<file path="config.mk">
export PLATFORM = ihp-sg13g2
export DESIGN_NAME = piso_serializer
export DESIGN_NICKNAME = d
export VERILOG_FILES = /design/src/rtl/piso_serializer.sv
export SDC_FILE = /design/constraint.sdc
export NUM_CORES = 1
export LEC_CHECK = 0
export BUFFER_PORTS_ARGS = -buffer_cell sg13g2_buf_4
export CAP_MARGIN = 0
export CORE_AREA = 20 20 83 86
export CTS_CLUSTER_DIAMETER = 40
export DETAILED_ROUTE_END_ITERATION = 8
export DIE_AREA = 0 0 103 106
export GPL_ROUTABILITY_DRIVEN = 0
export RECOVER_POWER = 25
export SLEW_MARGIN = 30
export SYNTH_ARGS = -nofsm -noshare
export SYNTH_HDL_FRONTEND = slang
export SYNTH_SLANG_ARGS = --single-unit
</file>
<file path="constraint.sdc">
create_clock -name clk -period 0.8 [get_ports clk]
set_input_delay 0.04 -clock clk [delete_from_list [all_inputs] [get_ports clk]]
set_output_delay 0.04 -clock clk [all_outputs]
set_load 0.01 [all_outputs]
</file>
<file path="src/rtl/piso_serializer.sv">
// rtl/piso_serializer.sv - parallel-in serial-out transmitter with valid/ready input and framed serial output
module piso_serializer #(
  parameter int WIDTH     = 8,
  parameter bit MSB_FIRST = 1'b1
) (
  input  logic             clk,
  input  logic             reset,
  input  logic             in_valid,
  output logic             in_ready,
  input  logic [WIDTH-1:0] in_data,
  output logic             ser_out,
  output logic             ser_valid,
  output logic             ser_last
);

  localparam int CW = $clog2(WIDTH);
  localparam logic [CW-1:0] LAST_CNT = CW'(WIDTH - 1);

  typedef enum logic {
    IDLE,
    SHIFT
  } state_t;

  state_t           state, state_nxt;
  logic [WIDTH-1:0] shreg, shreg_nxt;
  logic [CW-1:0]    cnt, cnt_nxt;
  logic             at_last;
  logic             accept;

  always_ff @(posedge clk) begin
    if (!reset) begin
      state <= IDLE;
      shreg <= '0;
      cnt   <= '0;
    end else begin
      state <= state_nxt;
      shreg <= shreg_nxt;
      cnt   <= cnt_nxt;
    end
  end

  // The last-bit cycle doubles as an accept slot so frames stream without gaps.
  always_comb begin
    state_nxt = state;
    shreg_nxt = shreg;
    cnt_nxt   = cnt;
    at_last   = (state == SHIFT) && (cnt == LAST_CNT);
    in_ready  = reset && ((state == IDLE) || at_last);
    accept    = in_valid && in_ready;
    if (accept) begin
      state_nxt = SHIFT;
      shreg_nxt = in_data;
      cnt_nxt   = '0;
    end else if (state == SHIFT) begin
      if (at_last) begin
        state_nxt = IDLE;
        shreg_nxt = '0;
        cnt_nxt   = '0;
      end else begin
        if (MSB_FIRST) begin
          shreg_nxt = {shreg[WIDTH-2:0], 1'b0};
        end else begin
          shreg_nxt = {1'b0, shreg[WIDTH-1:1]};
        end
        cnt_nxt = cnt + 1'b1;
      end
    end
  end

  // Outputs are gated by reset so they read 0 for the whole reset window.
  always_comb begin
    ser_valid = reset && (state == SHIFT);
    ser_last  = ser_valid && (cnt == LAST_CNT);
    ser_out   = reset && (MSB_FIRST ? shreg[WIDTH-1] : shreg[0]);
  end

endmodule

</file>
; ---- Word-level counts from Yosys, hierarchy flattened
; Index checks and enable logic that the tools add are counted.
[word_totals]
out_inout_bits = 4
register_bits = 12
in_bits = 11
elab_cells = 23
[classes]
bitwise = 2
reduce_logical = 9
n_eq_ne = 1
add_sub_neg = 1
muxes = 7
[op_table]
columns = operator, n
row1 = two-way mux 8 bit, 3
row2 = logical AND 1 bit, 6
row3 = "adder 3 x 1 -> 3 bit, second input constant", 1
row4 = "== test 3 bit, second input constant", 1
row5 = two-way mux 1 bit, 3
row6 = two-way mux 3 bit, 1
row7 = NOT 1 bit, 2
row8 = nonzero test 2 bit, 1
row9 = OR reduction 2 bit, 1
row10 = logical OR 1 bit, 1

; ---- Logic depth before layout (Yosys ltp)
; Gate-level depths: netlist (run 1).
[logic_depth]
ltp_word = 6
ltp_mapped = 5
mapped_depth_nobuf = 4

; ---- Worst setup path after synthesis (run 1)
; OpenSTA, ideal clock, no wires.
[synth_path]
kind = register to register
start = reg cnt[0]
end = reg shreg[1]
setup_ns = 0.123
n_path_buf = 1
required_time_ns = 0.677
t_arrival_ns = 0.662
path_stages_with_launch = 6
path_slack_ns = 0.014
synth_period_minus_slack_ns = 0.786
cell_sequence = dfrbpq_1 -> nand3_1 -> and2_1 -> buf_4 -> a22oi_1 -> a21oi_1
[synth_via]
elab_chain_len = 6
word_cells_on_any_way = 9
cone_classes = 1 x eq/ne / 3 x mux / 5 x reduce/logical
[synth_rtl]
columns = item, line_no
row1 = from (decl), 26  ; logic [CW-1:0] cnt, cnt_nxt;
row2 = from (signal assigned), 38  ; cnt <= cnt_nxt;
row3 = == test 3 bit (*), 47  ; at_last = (state == SHIFT) && (cnt == LAST_CNT);
row4 = logical AND 1 bit (*), 47
row5 = logical OR 1 bit, 48  ; in_ready = reset && ((state == IDLE) || at_last);
row6 = logical AND 1 bit, 48
row7 = logical AND 1 bit, 49  ; accept = in_valid && in_ready;
row8 = two-way mux 8 bit / nonzero test 2 bit (equally long branches), -
row9 = to (signal assigned), 37  ; shreg <= shreg_nxt;
row10 = to (decl), 25  ; logic [WIDTH-1:0] shreg, shreg_nxt;
; Every way passes the cells marked *; elsewhere a longest branch is shown, timed or not. The select of a mux whose other input is x is not followed.
; A chain may end at the register's enable or synchronous reset.

; ---- Worst setup path in the final report (run 1)
[layout_path]
start = reg cnt[0]
end = out in_ready
[layout_via]
elab_chain_len = 4
[layout_rtl]
columns = item, line_no
row1 = == test 3 bit, 47
row2 = logical AND 1 bit, 47
row3 = logical OR 1 bit, 48
row4 = logical AND 1 bit, 48
row5 = to (decl), 9  ; output logic in_ready,
; Every way passes these cells.

==> flow_metrics.tcl, run 1 <==
set metrics [dict create \
    status "finished with violations" \
    failed_checks "negative setup slack" \
    drt_iter0_drc 15 \
    fp.dieH_um 106 \
    hold_viol_final 0 \
    worstSetupPathType "reg2out" \
    die_area_um2 10920 \
    ys_top_cells_by_area "dfrbpq_1 (53%), a21oi_1 (8.9%), a22oi_1 (6.8%)" \
    grt_start_max_net_pins 9 \
    critPathMaxFanout 4 \
    worstPathArrival_ns 0.85 \
    synth_top_area_cell "dfrbpq_1" \
    layout_common_cells "buf_4 (13), tiehi (12), a21oi_1 (11)" \
    worstHoldEndpoint "state" \
    yosysWarnings 1 \
    wl_per_cell_um 21.12 \
    cts.sinks 12 \
    reg2reg_depth 6 \
    clockBufferDepth 2 \
    finalCritPeriodShare_pct 111.3 \
    rsz0062_at_grt "true" \
    r2r_start "cnt[0]" \
    min_period_ns 0.8901 \
    hold_class "in2reg" \
    htree_levels 1 \
    clockRootBuffer "buf_2" \
    netlist_instances 68 \
    drive_gt1_share_pct 29.25 \
    synth_top_area_share_pct 52.52 \
    dp_hpwl_mm 1.668 \
    clock_skew_ns 0.001636 \
    vias 551 \
    clock_latency_ns 0.16 \
    maxCapViolations 0 \
    initial_core_util_pct 29.66 \
    grt_pass1_vias 601 \
    tightestPinTransition_ns 0.1629 \
    cts_hold_buf 0 \
    tap_cells 0 \
    die_x_um 103 \
    p_leak_nw 147.0 \
    antenna_cells 0 \
    avgSynthCellArea_um2 16.46 \
    synth_seq_area_share_pct 52.52 \
    cts_tree "done" \
    synth_area_um2 1119 \
    crit_required_ns 0.76 \
    layout_commonest_cell "buf_4" \
    gr-usage-all-layers_pct 3.063 \
    vias_per_cell 5.198 \
    ioPinCount 15 \
    ys_ff_latch 12 \
    rr_endpoint "shreg[1]" \
    clk_pin_slew_ns 0.06 \
    p_per_area_nw_per_um2 764.2 \
    yosys.cell_types.count 19 \
    critPathLaunchType "register" \
    reg2reg_slack_ns -0.09 \
    synth_ff_type "dfrbpq_1" \
    slew_headroom_pct 93.51 \
    route.detailed.drc 0 \
    grt_remaining_overflow 0 \
    fin_ws_ns -0.09012 \
    fin_nets 119 \
    drt_wl_total_mm 2.239 \
    hold_slack_ns 0.02400 \
    port_buffers 14 \
    antenna_found_initial 0 \
    grt_pass1_wl_mm 3.592 \
    hold_path_depth 3 \
    setup_viol 11 \
    min-delay-start "reset" \
    p_total_mw 1.187 \
    cts_inserted_buffers 3 \
    rows 16 \
    core_um2 3774 \
    drt_pre_antenna_iters 2 \
    drv_fanout 0 \
    critPathCaptureType "output port" \
    antenna_left 0 \
    ir_drop_mv 8.150 \
    max_freq_ghz 1.123 \
    areaGrowthSynthToFinish_pct 38.74 \
    maxSlewViolCount 0 \
]
[worst max path at each step]
stage | startpoint | endpoint | slack [ns]
floorplan | cnt[0] | shreg[1] | 0.01
global placement | cnt[2] | shreg[3] | 0.002
detailed placement | cnt[2] | shreg[1] | -0.02
CTS | cnt[0] | shreg[7] | -0.08
global route | cnt[2] | in_ready | -0.18
finish | cnt[0] | in_ready | -0.09
[metal layers]
| metal | track usage, % | wire [µm] |
|---|---|---|
| Metal3 | 5.102 | 1002 |
| Metal2 | 7.494 | 1217 |
| Metal4 | 0 | 19 |
| Metal5 | 0 | 0 |
[timing repair]
action                                  4_1_cts  5_1_grt
pin swaps                                     3       17
setup buffers                                 6        1
endpoints found under the setup margin       10       11
resized for setup                             7        8
[state kept, by name, summed over array words and instances, names as in the netlist]
register,count
cnt,3
state,1
shreg,8
[through the flow]
step           TNS [ns]  instances  cell area [µm²]  setup WS, ns  utilization (%)
4_1_cts         -0.6668        106             1511      -0.07818            40.05
2_1_floorplan         0         79             1199       0.01419                -
3_5_place_dp   -0.05840         97             1412      -0.01557            37.40
5_1_grt          -1.580        106             1553       -0.1805            41.15
6_report        -0.7349        106             1553      -0.09012            41.15
3_3_place_gp          0         97             1412      0.001795            37.40
[worst max-delay path: stages (launching register included)]
cell and delay (ns):
dfrbpq_1 0.20, nand3_1 0.12, and2_2 0.14, buf_8 0.08
nor2_2 0.06, buf_8 0.08
[logic make-up (layout without fill, tap and decap cells)]
group / after synthesis / count (layout) / share of synthesized area [%]
xor+xnor: 2 / 2 / 2.594
compound gates: 20 / 20 / 17.65
flops: 12 / 12 / 52.52
other cells: 1 / 12 / 0.6485
simple gates: 25 / 25 / 19.45
buf+inv: 8 / 35 / 7.133
[cell type report]
cell class                 count  area (µm²)
tie                           12       87.09
fill                         243        2221
sequential                    12       591.5
clock buffer                   3       27.22
inverter                       4       21.77
multi-input combinational     47       457.2
timing repair buffer          28       368.3
[cell usage after synthesis, types with 2 or more instances]
cell type  number
a21oi_1        11
a22oi_1         7
and2_1          3
buf_4           4
dfrbpq_1       12
inv_1           4
nand2_1         3
nand3_1         8
nor2_1          4
nor2b_1         2
nor3_1          2
[power breakdown]
part	total, mW	switching (mW)	internal (mW)
logic	0.142	0.0648	0.0768
registers	0.854	0.0121	0.842
clock network	0.191	0.116	0.0751
total	1.19	0.193	0.994
No activity file was read; power rests on OpenSTA's default activity.
==> run 2, diff against run 1 <==
==> constraint.sdc (replaced) <==
create_clock -name clk -period 0.8 [get_ports clk]
set_input_delay 0 -clock clk [delete_from_list [all_inputs] [get_ports clk]]
set_output_delay 0 -clock clk [all_outputs]
set_load 0.01 [all_outputs]
==> flow_metrics.tcl, run 2 (synthesized netlist as in run 1, its figures left out) <==
set metrics [dict create \
    status "finished with violations" \
    failed_checks "negative setup slack" \
    cts.sinks 12 \
    r2r_start "cnt[2]" \
    p_total_mw 1.208 \
    vias 569 \
    finalCritPeriodShare_pct 108.0 \
    gr-usage-all-layers_pct 3.083 \
    clockRootBuffer "buf_2" \
    antenna_cells 0 \
    clockPowerShare_pct 17.0 \
    dp_hpwl_mm 1.700 \
    maxCapViolations 0 \
    instances_no_fill 109 \
    reg2reg_depth 5 \
    drt_wl_total_mm 2.186 \
    htree_levels 1 \
    vias_per_cell 5.220 \
    switchingPower_uw 207.2 \
    wl_per_cell_um 20.06 \
    reg2reg_slack_ns -0.03 \
    stdcell_area_um2 1591 \
    top_register "shreg" \
    final.setup.tns_ns -0.2325 \
    port_buffers 14 \
    clock_skew_ns 0.004158 \
    crit_required_ns 0.80 \
    p_seq_share_pct 70.5 \
    grt_remaining_overflow 0 \
    clockBufferDepth 2 \
    worstHoldEndpoint "shreg[2]" \
    ir_drop_mv 7.081 \
    slew_headroom_pct 93.43 \
    drt_pre_antenna_iters 4 \
    worstPathArrival_ns 0.86 \
    initial_core_util_pct 29.66 \
    antenna_found_initial 0 \
    p_int_mw 1.000 \
    cts_inserted_buffers 3 \
    min-delay-start "in_data[2]" \
    die_area_um2 10920 \
    fin_nets 122 \
    maxSlewViolCount 0 \
    rsz0062_at_grt "true" \
    die_x_um 103 \
    tap_cells 0 \
    grt_pass1_vias 595 \
    areaGrowthSynthToFinish_pct 42.14 \
    drive_gt1_share_pct 24.77 \
    fp.dieH_um 106 \
    post-place-cells 97 \
    max_freq_ghz 1.158 \
    route.detailed.drc 0 \
    hold_viol_final 0 \
    rows 16 \
    setup_viol 8 \
    pwr-share-comb_pct 12.5 \
    switching_share_pct 17.16 \
    critPathCaptureType "output port" \
    p_leak_nw 144.5 \
    antenna_left 0 \
    drv_fanout 0 \
    min_period_ns 0.8639 \
    hold_class "in2reg" \
    critPathMaxFanout 8 \
    clock_latency_ns 0.17 \
    drt_iter0_drc 26 \
    fin_ws_ns -0.06386 \
    largest_reg_flops 8 \
    grt_pass1_wl_mm 3.636 \
    rr_endpoint "shreg[3]" \
    reg.largest.list "shreg (8), cnt (3), state (1)" \
    tightestPinTransition_ns 0.1648 \
    grt_start_max_net_pins 9 \
    p_per_area_nw_per_um2 758.9 \
    worstSetupPathType "reg2out" \
    critPathLaunchType "register" \
    final_util_pct 42.16 \
    ioPinCount 15 \
    cts_tree "done" \
    layout_common_cells "tiehi (12), buf_4 (12), a21oi_1 (11)" \
    hold_path_depth 3 \
    clk_pin_slew_ns 0.07 \
    core_um2 3774 \
    dpl-instance-area_um2 1410 \
]
-- run 2: power by group through the flow --
| stage | sequential, mW | combinational (mW) | clock, mW |
|---|---|---|---|
| 2_1_floorplan | 0.863 | 0.0707 | 0 |
| 3_3_place_gp | 0.867 | 0.116 | 0 |
| 3_5_place_dp | 0.868 | 0.118 | 0 |
| 4_1_cts | 0.852 | 0.131 | 0.214 |
| 5_1_grt | 0.851 | 0.165 | 0.237 |
| 6_report | 0.852 | 0.151 | 0.205 |
-- run 2: critical path, cell delays in order (launching register included) --
cell      delay (ns)
dfrbpq_2        0.21
nand3_1         0.12
and2_2          0.13
buf_8           0.09
nor2_2          0.05
buf_4           0.10
-- run 2: cell type report --
type / instances / area, µm²
inverter: 4 / 21.77
timing repair buffer: 31 / 406.4
multi-input combinational: 47 / 457.2
sequential: 12 / 591.5
fill: 241 / 2183
tie: 12 / 87.09
clock buffer: 3 / 27.22
-- run 2: what timing repair did --
action / in CTS / in global routing
gates resized for setup: 6 / 5
setup endpoints to repair: 10 / 10
hold buffers: 2 / 2
pin swaps: 8 / 7
setup buffers: 2 / 5
endpoints found under the hold margin: 2 / 2
-- run 2: metal layers --
| layer | GRT usage, % | up-vias | wire length [µm] |
|---|---|---|---|
| Metal5 | 0 | - | 0 |
| Metal3 | 5.168 | 10 | 1017 |
| Metal4 | 0 | 0 | 40 |
| Metal2 | 7.494 | 241 | 1128 |
| Metal1 | - | 318 | - |
-- run 2: through the flow --
step	setup slack, ns	hold WS, ns
floorplan	0.01419	0.07548
global placement	0.001529	0.1652
detailed placement	-0.01538	0.1672
CTS	-0.06255	0.001498
global route	-0.1231	0.005218
finish	-0.06386	0.003978
-- run 2: worst max-delay path by stage --
stage | from | to | slack, ns
2_1_floorplan | cnt[0] | shreg[1] | 0.01
3_3_place_gp | cnt[2] | shreg[3] | 0.002
3_5_place_dp | cnt[2] | shreg[3] | -0.02
4_1_cts | cnt[0] | in_ready | -0.06
5_1_grt | cnt[2] | in_ready | -0.12
6_report | cnt[2] | in_ready | -0.06
==> run 3, diff against run 2 <==
--- a/config.mk
+++ b/config.mk
@@ -7,10 +7,10 @@
 export LEC_CHECK = 0
 export BUFFER_PORTS_ARGS = -buffer_cell sg13g2_buf_4
 export CAP_MARGIN = 0
-export CORE_AREA = 20 20 83 86
+export CORE_AREA = 18 18 81 84
 export CTS_CLUSTER_DIAMETER = 40
 export DETAILED_ROUTE_END_ITERATION = 8
-export DIE_AREA = 0 0 103 106
+export DIE_AREA = 0 0 99 102
 export GPL_ROUTABILITY_DRIVEN = 0
 export RECOVER_POWER = 25
 export SLEW_MARGIN = 30
==> constraint.sdc (replaced) <==
create_clock -name clk -period 1.1 [get_ports clk]
set_input_delay 0 -clock clk [delete_from_list [all_inputs] [get_ports clk]]
set_output_delay 0 -clock clk [all_outputs]
set_load 0.01 [all_outputs]
==> flow_metrics.tcl, run 3 (synthesized netlist as in run 1, its figures left out) <==
set metrics [dict create \
    hold_path_depth 3 \
    hold_class "in2reg" \
    clock_skew_ns 0.002580 \
    p_leak_nw 164.2 \
    dp_hpwl_mm 1.606 \
    worstHoldEndpoint "shreg[4]" \
    min_period_ns 0.9252 \
    status "finished, final reports clean" \
    r2r_start "cnt[0]" \
    route.detailed.drc 0 \
    clockBufferDepth 2 \
    drive_gt1_share_pct 16.83 \
    top_register "shreg" \
    instances_no_fill 101 \
    cts_tree "done" \
    reg.largest.list "shreg (8), cnt (3), state (1)" \
    core_um2 4010 \
    grt_pass1_vias 554 \
    vias 534 \
    worstPathArrival_ns 0.97 \
    cts_hold_buf 3 \
    port_buffers 14 \
    cts_inserted_buffers 3 \
    post-place-cells 94 \
    htree_levels 1 \
    worstSetupPathType "reg2reg" \
    final.setup.tns_ns 0 \
    cts_resized 0 \
    reg2reg_depth 5 \
    die_area_um2 10100 \
    drt_iter0_drc 39 \
    vias_per_cell 5.287 \
    grt_remaining_overflow 0 \
    grt_start_max_net_pins 9 \
    ioPinCount 15 \
    antenna_cells 0 \
    fp.dieH_um 102 \
    ir_drop_mv 2.595 \
    rsz0062_at_grt "false" \
    cts_setup_buffers 0 \
    cts.sinks 12 \
    drt_pre_antenna_iters 3 \
    tightestPinTransition_ns 0.2017 \
    maxSlewViolCount 0 \
    areaGrowthSynthToFinish_pct 30.31 \
    antenna_left 0 \
    clock_latency_ns 0.17 \
    crit_required_ns 1.15 \
    drv_fanout 0 \
    wl_per_cell_um 20.51 \
    gr-usage-all-layers_pct 3.160 \
    clk_pin_slew_ns 0.07 \
    maxCapViolations 0 \
    rr_endpoint "shreg[6]" \
    min-delay-start "in_data[4]" \
    clockRootBuffer "buf_2" \
    critPathLaunchType "register" \
    die_x_um 99 \
    max_freq_ghz 1.081 \
    antenna_found_initial 0 \
    critPathMaxFanout 7 \
    largest_reg_flops 8 \
    slew_headroom_pct 91.95 \
    initial_core_util_pct 27.92 \
    tap_cells 0 \
    critPathCaptureType "register" \
    fin_nets 114 \
    hold_viol_final 0 \
    grt_pass1_wl_mm 3.362 \
    layout_common_cells "dfrbpq_1 (12), tiehi (12), buf_4 (12)" \
    hold_slack_ns 0.004596 \
    reg2reg_slack_ns 0.17 \
    setup_viol 0 \
    p_total_uw 850.8 \
    rows 17 \
    finalCritPeriodShare_pct 84.11 \
    drt_wl_total_mm 2.072 \
    p_per_area_nw_per_um2 583.3 \
]
run 3: worst max-delay path, stage by stage (launching register included):
cell and delay (ns):
dfrbpq_1 0.24, nand3_1 0.11, buf_1 0.12, nand2_1 0.14
nand3_1 0.12, a21oi_1 0.08
run 3: final cells by class:
cell class	count	area [µm²]
fill	267	2551
inverter	4	21.77
clock buffer	3	27.22
timing repair buffer	23	290.3
tie	12	87.09
sequential	12	587.9
multi-input combinational	47	444.5
run 3: how the worst max path moves through the flow:
stage                    end    from  slack, ns  cells past startpoint
floorplan           shreg[1]  cnt[0]       0.31                      5
global placement    shreg[3]  cnt[0]       0.22                      5
detailed placement  shreg[6]  cnt[0]       0.18                      5
CTS                 shreg[6]  cnt[0]       0.16                      5
global route        shreg[3]  cnt[0]       0.05                      5
finish              shreg[6]  cnt[0]       0.17                      5
run 3: per-layer routing:
metal,vias to the layer above,wire [µm],GRT usage (%)
Metal3,10,886,4.719
Metal1,298,-,-
Metal2,226,1092,7.992
Metal5,-,0,0
Metal4,0,92,0.2821
run 3: stage by stage:
step | setup WS (ns) | instance area, µm² | utilization (%)
after floorplan | 0.3142 | 1199 | -
after global placement | 0.2153 | 1381 | 34.43
after detailed placement | 0.1844 | 1381 | 34.43
after CTS | 0.1574 | 1457 | 36.33
after global routing | 0.05244 | 1459 | 36.38
final | 0.1748 | 1459 | 36.38
run 3: where the power goes:
group | internal, mW | switching, mW | total (mW)
clock network | 0.0547 | 0.0865 | 0.141
registers | 0.611 | 0.00937 | 0.620
logic | 0.0460 | 0.0433 | 0.0893
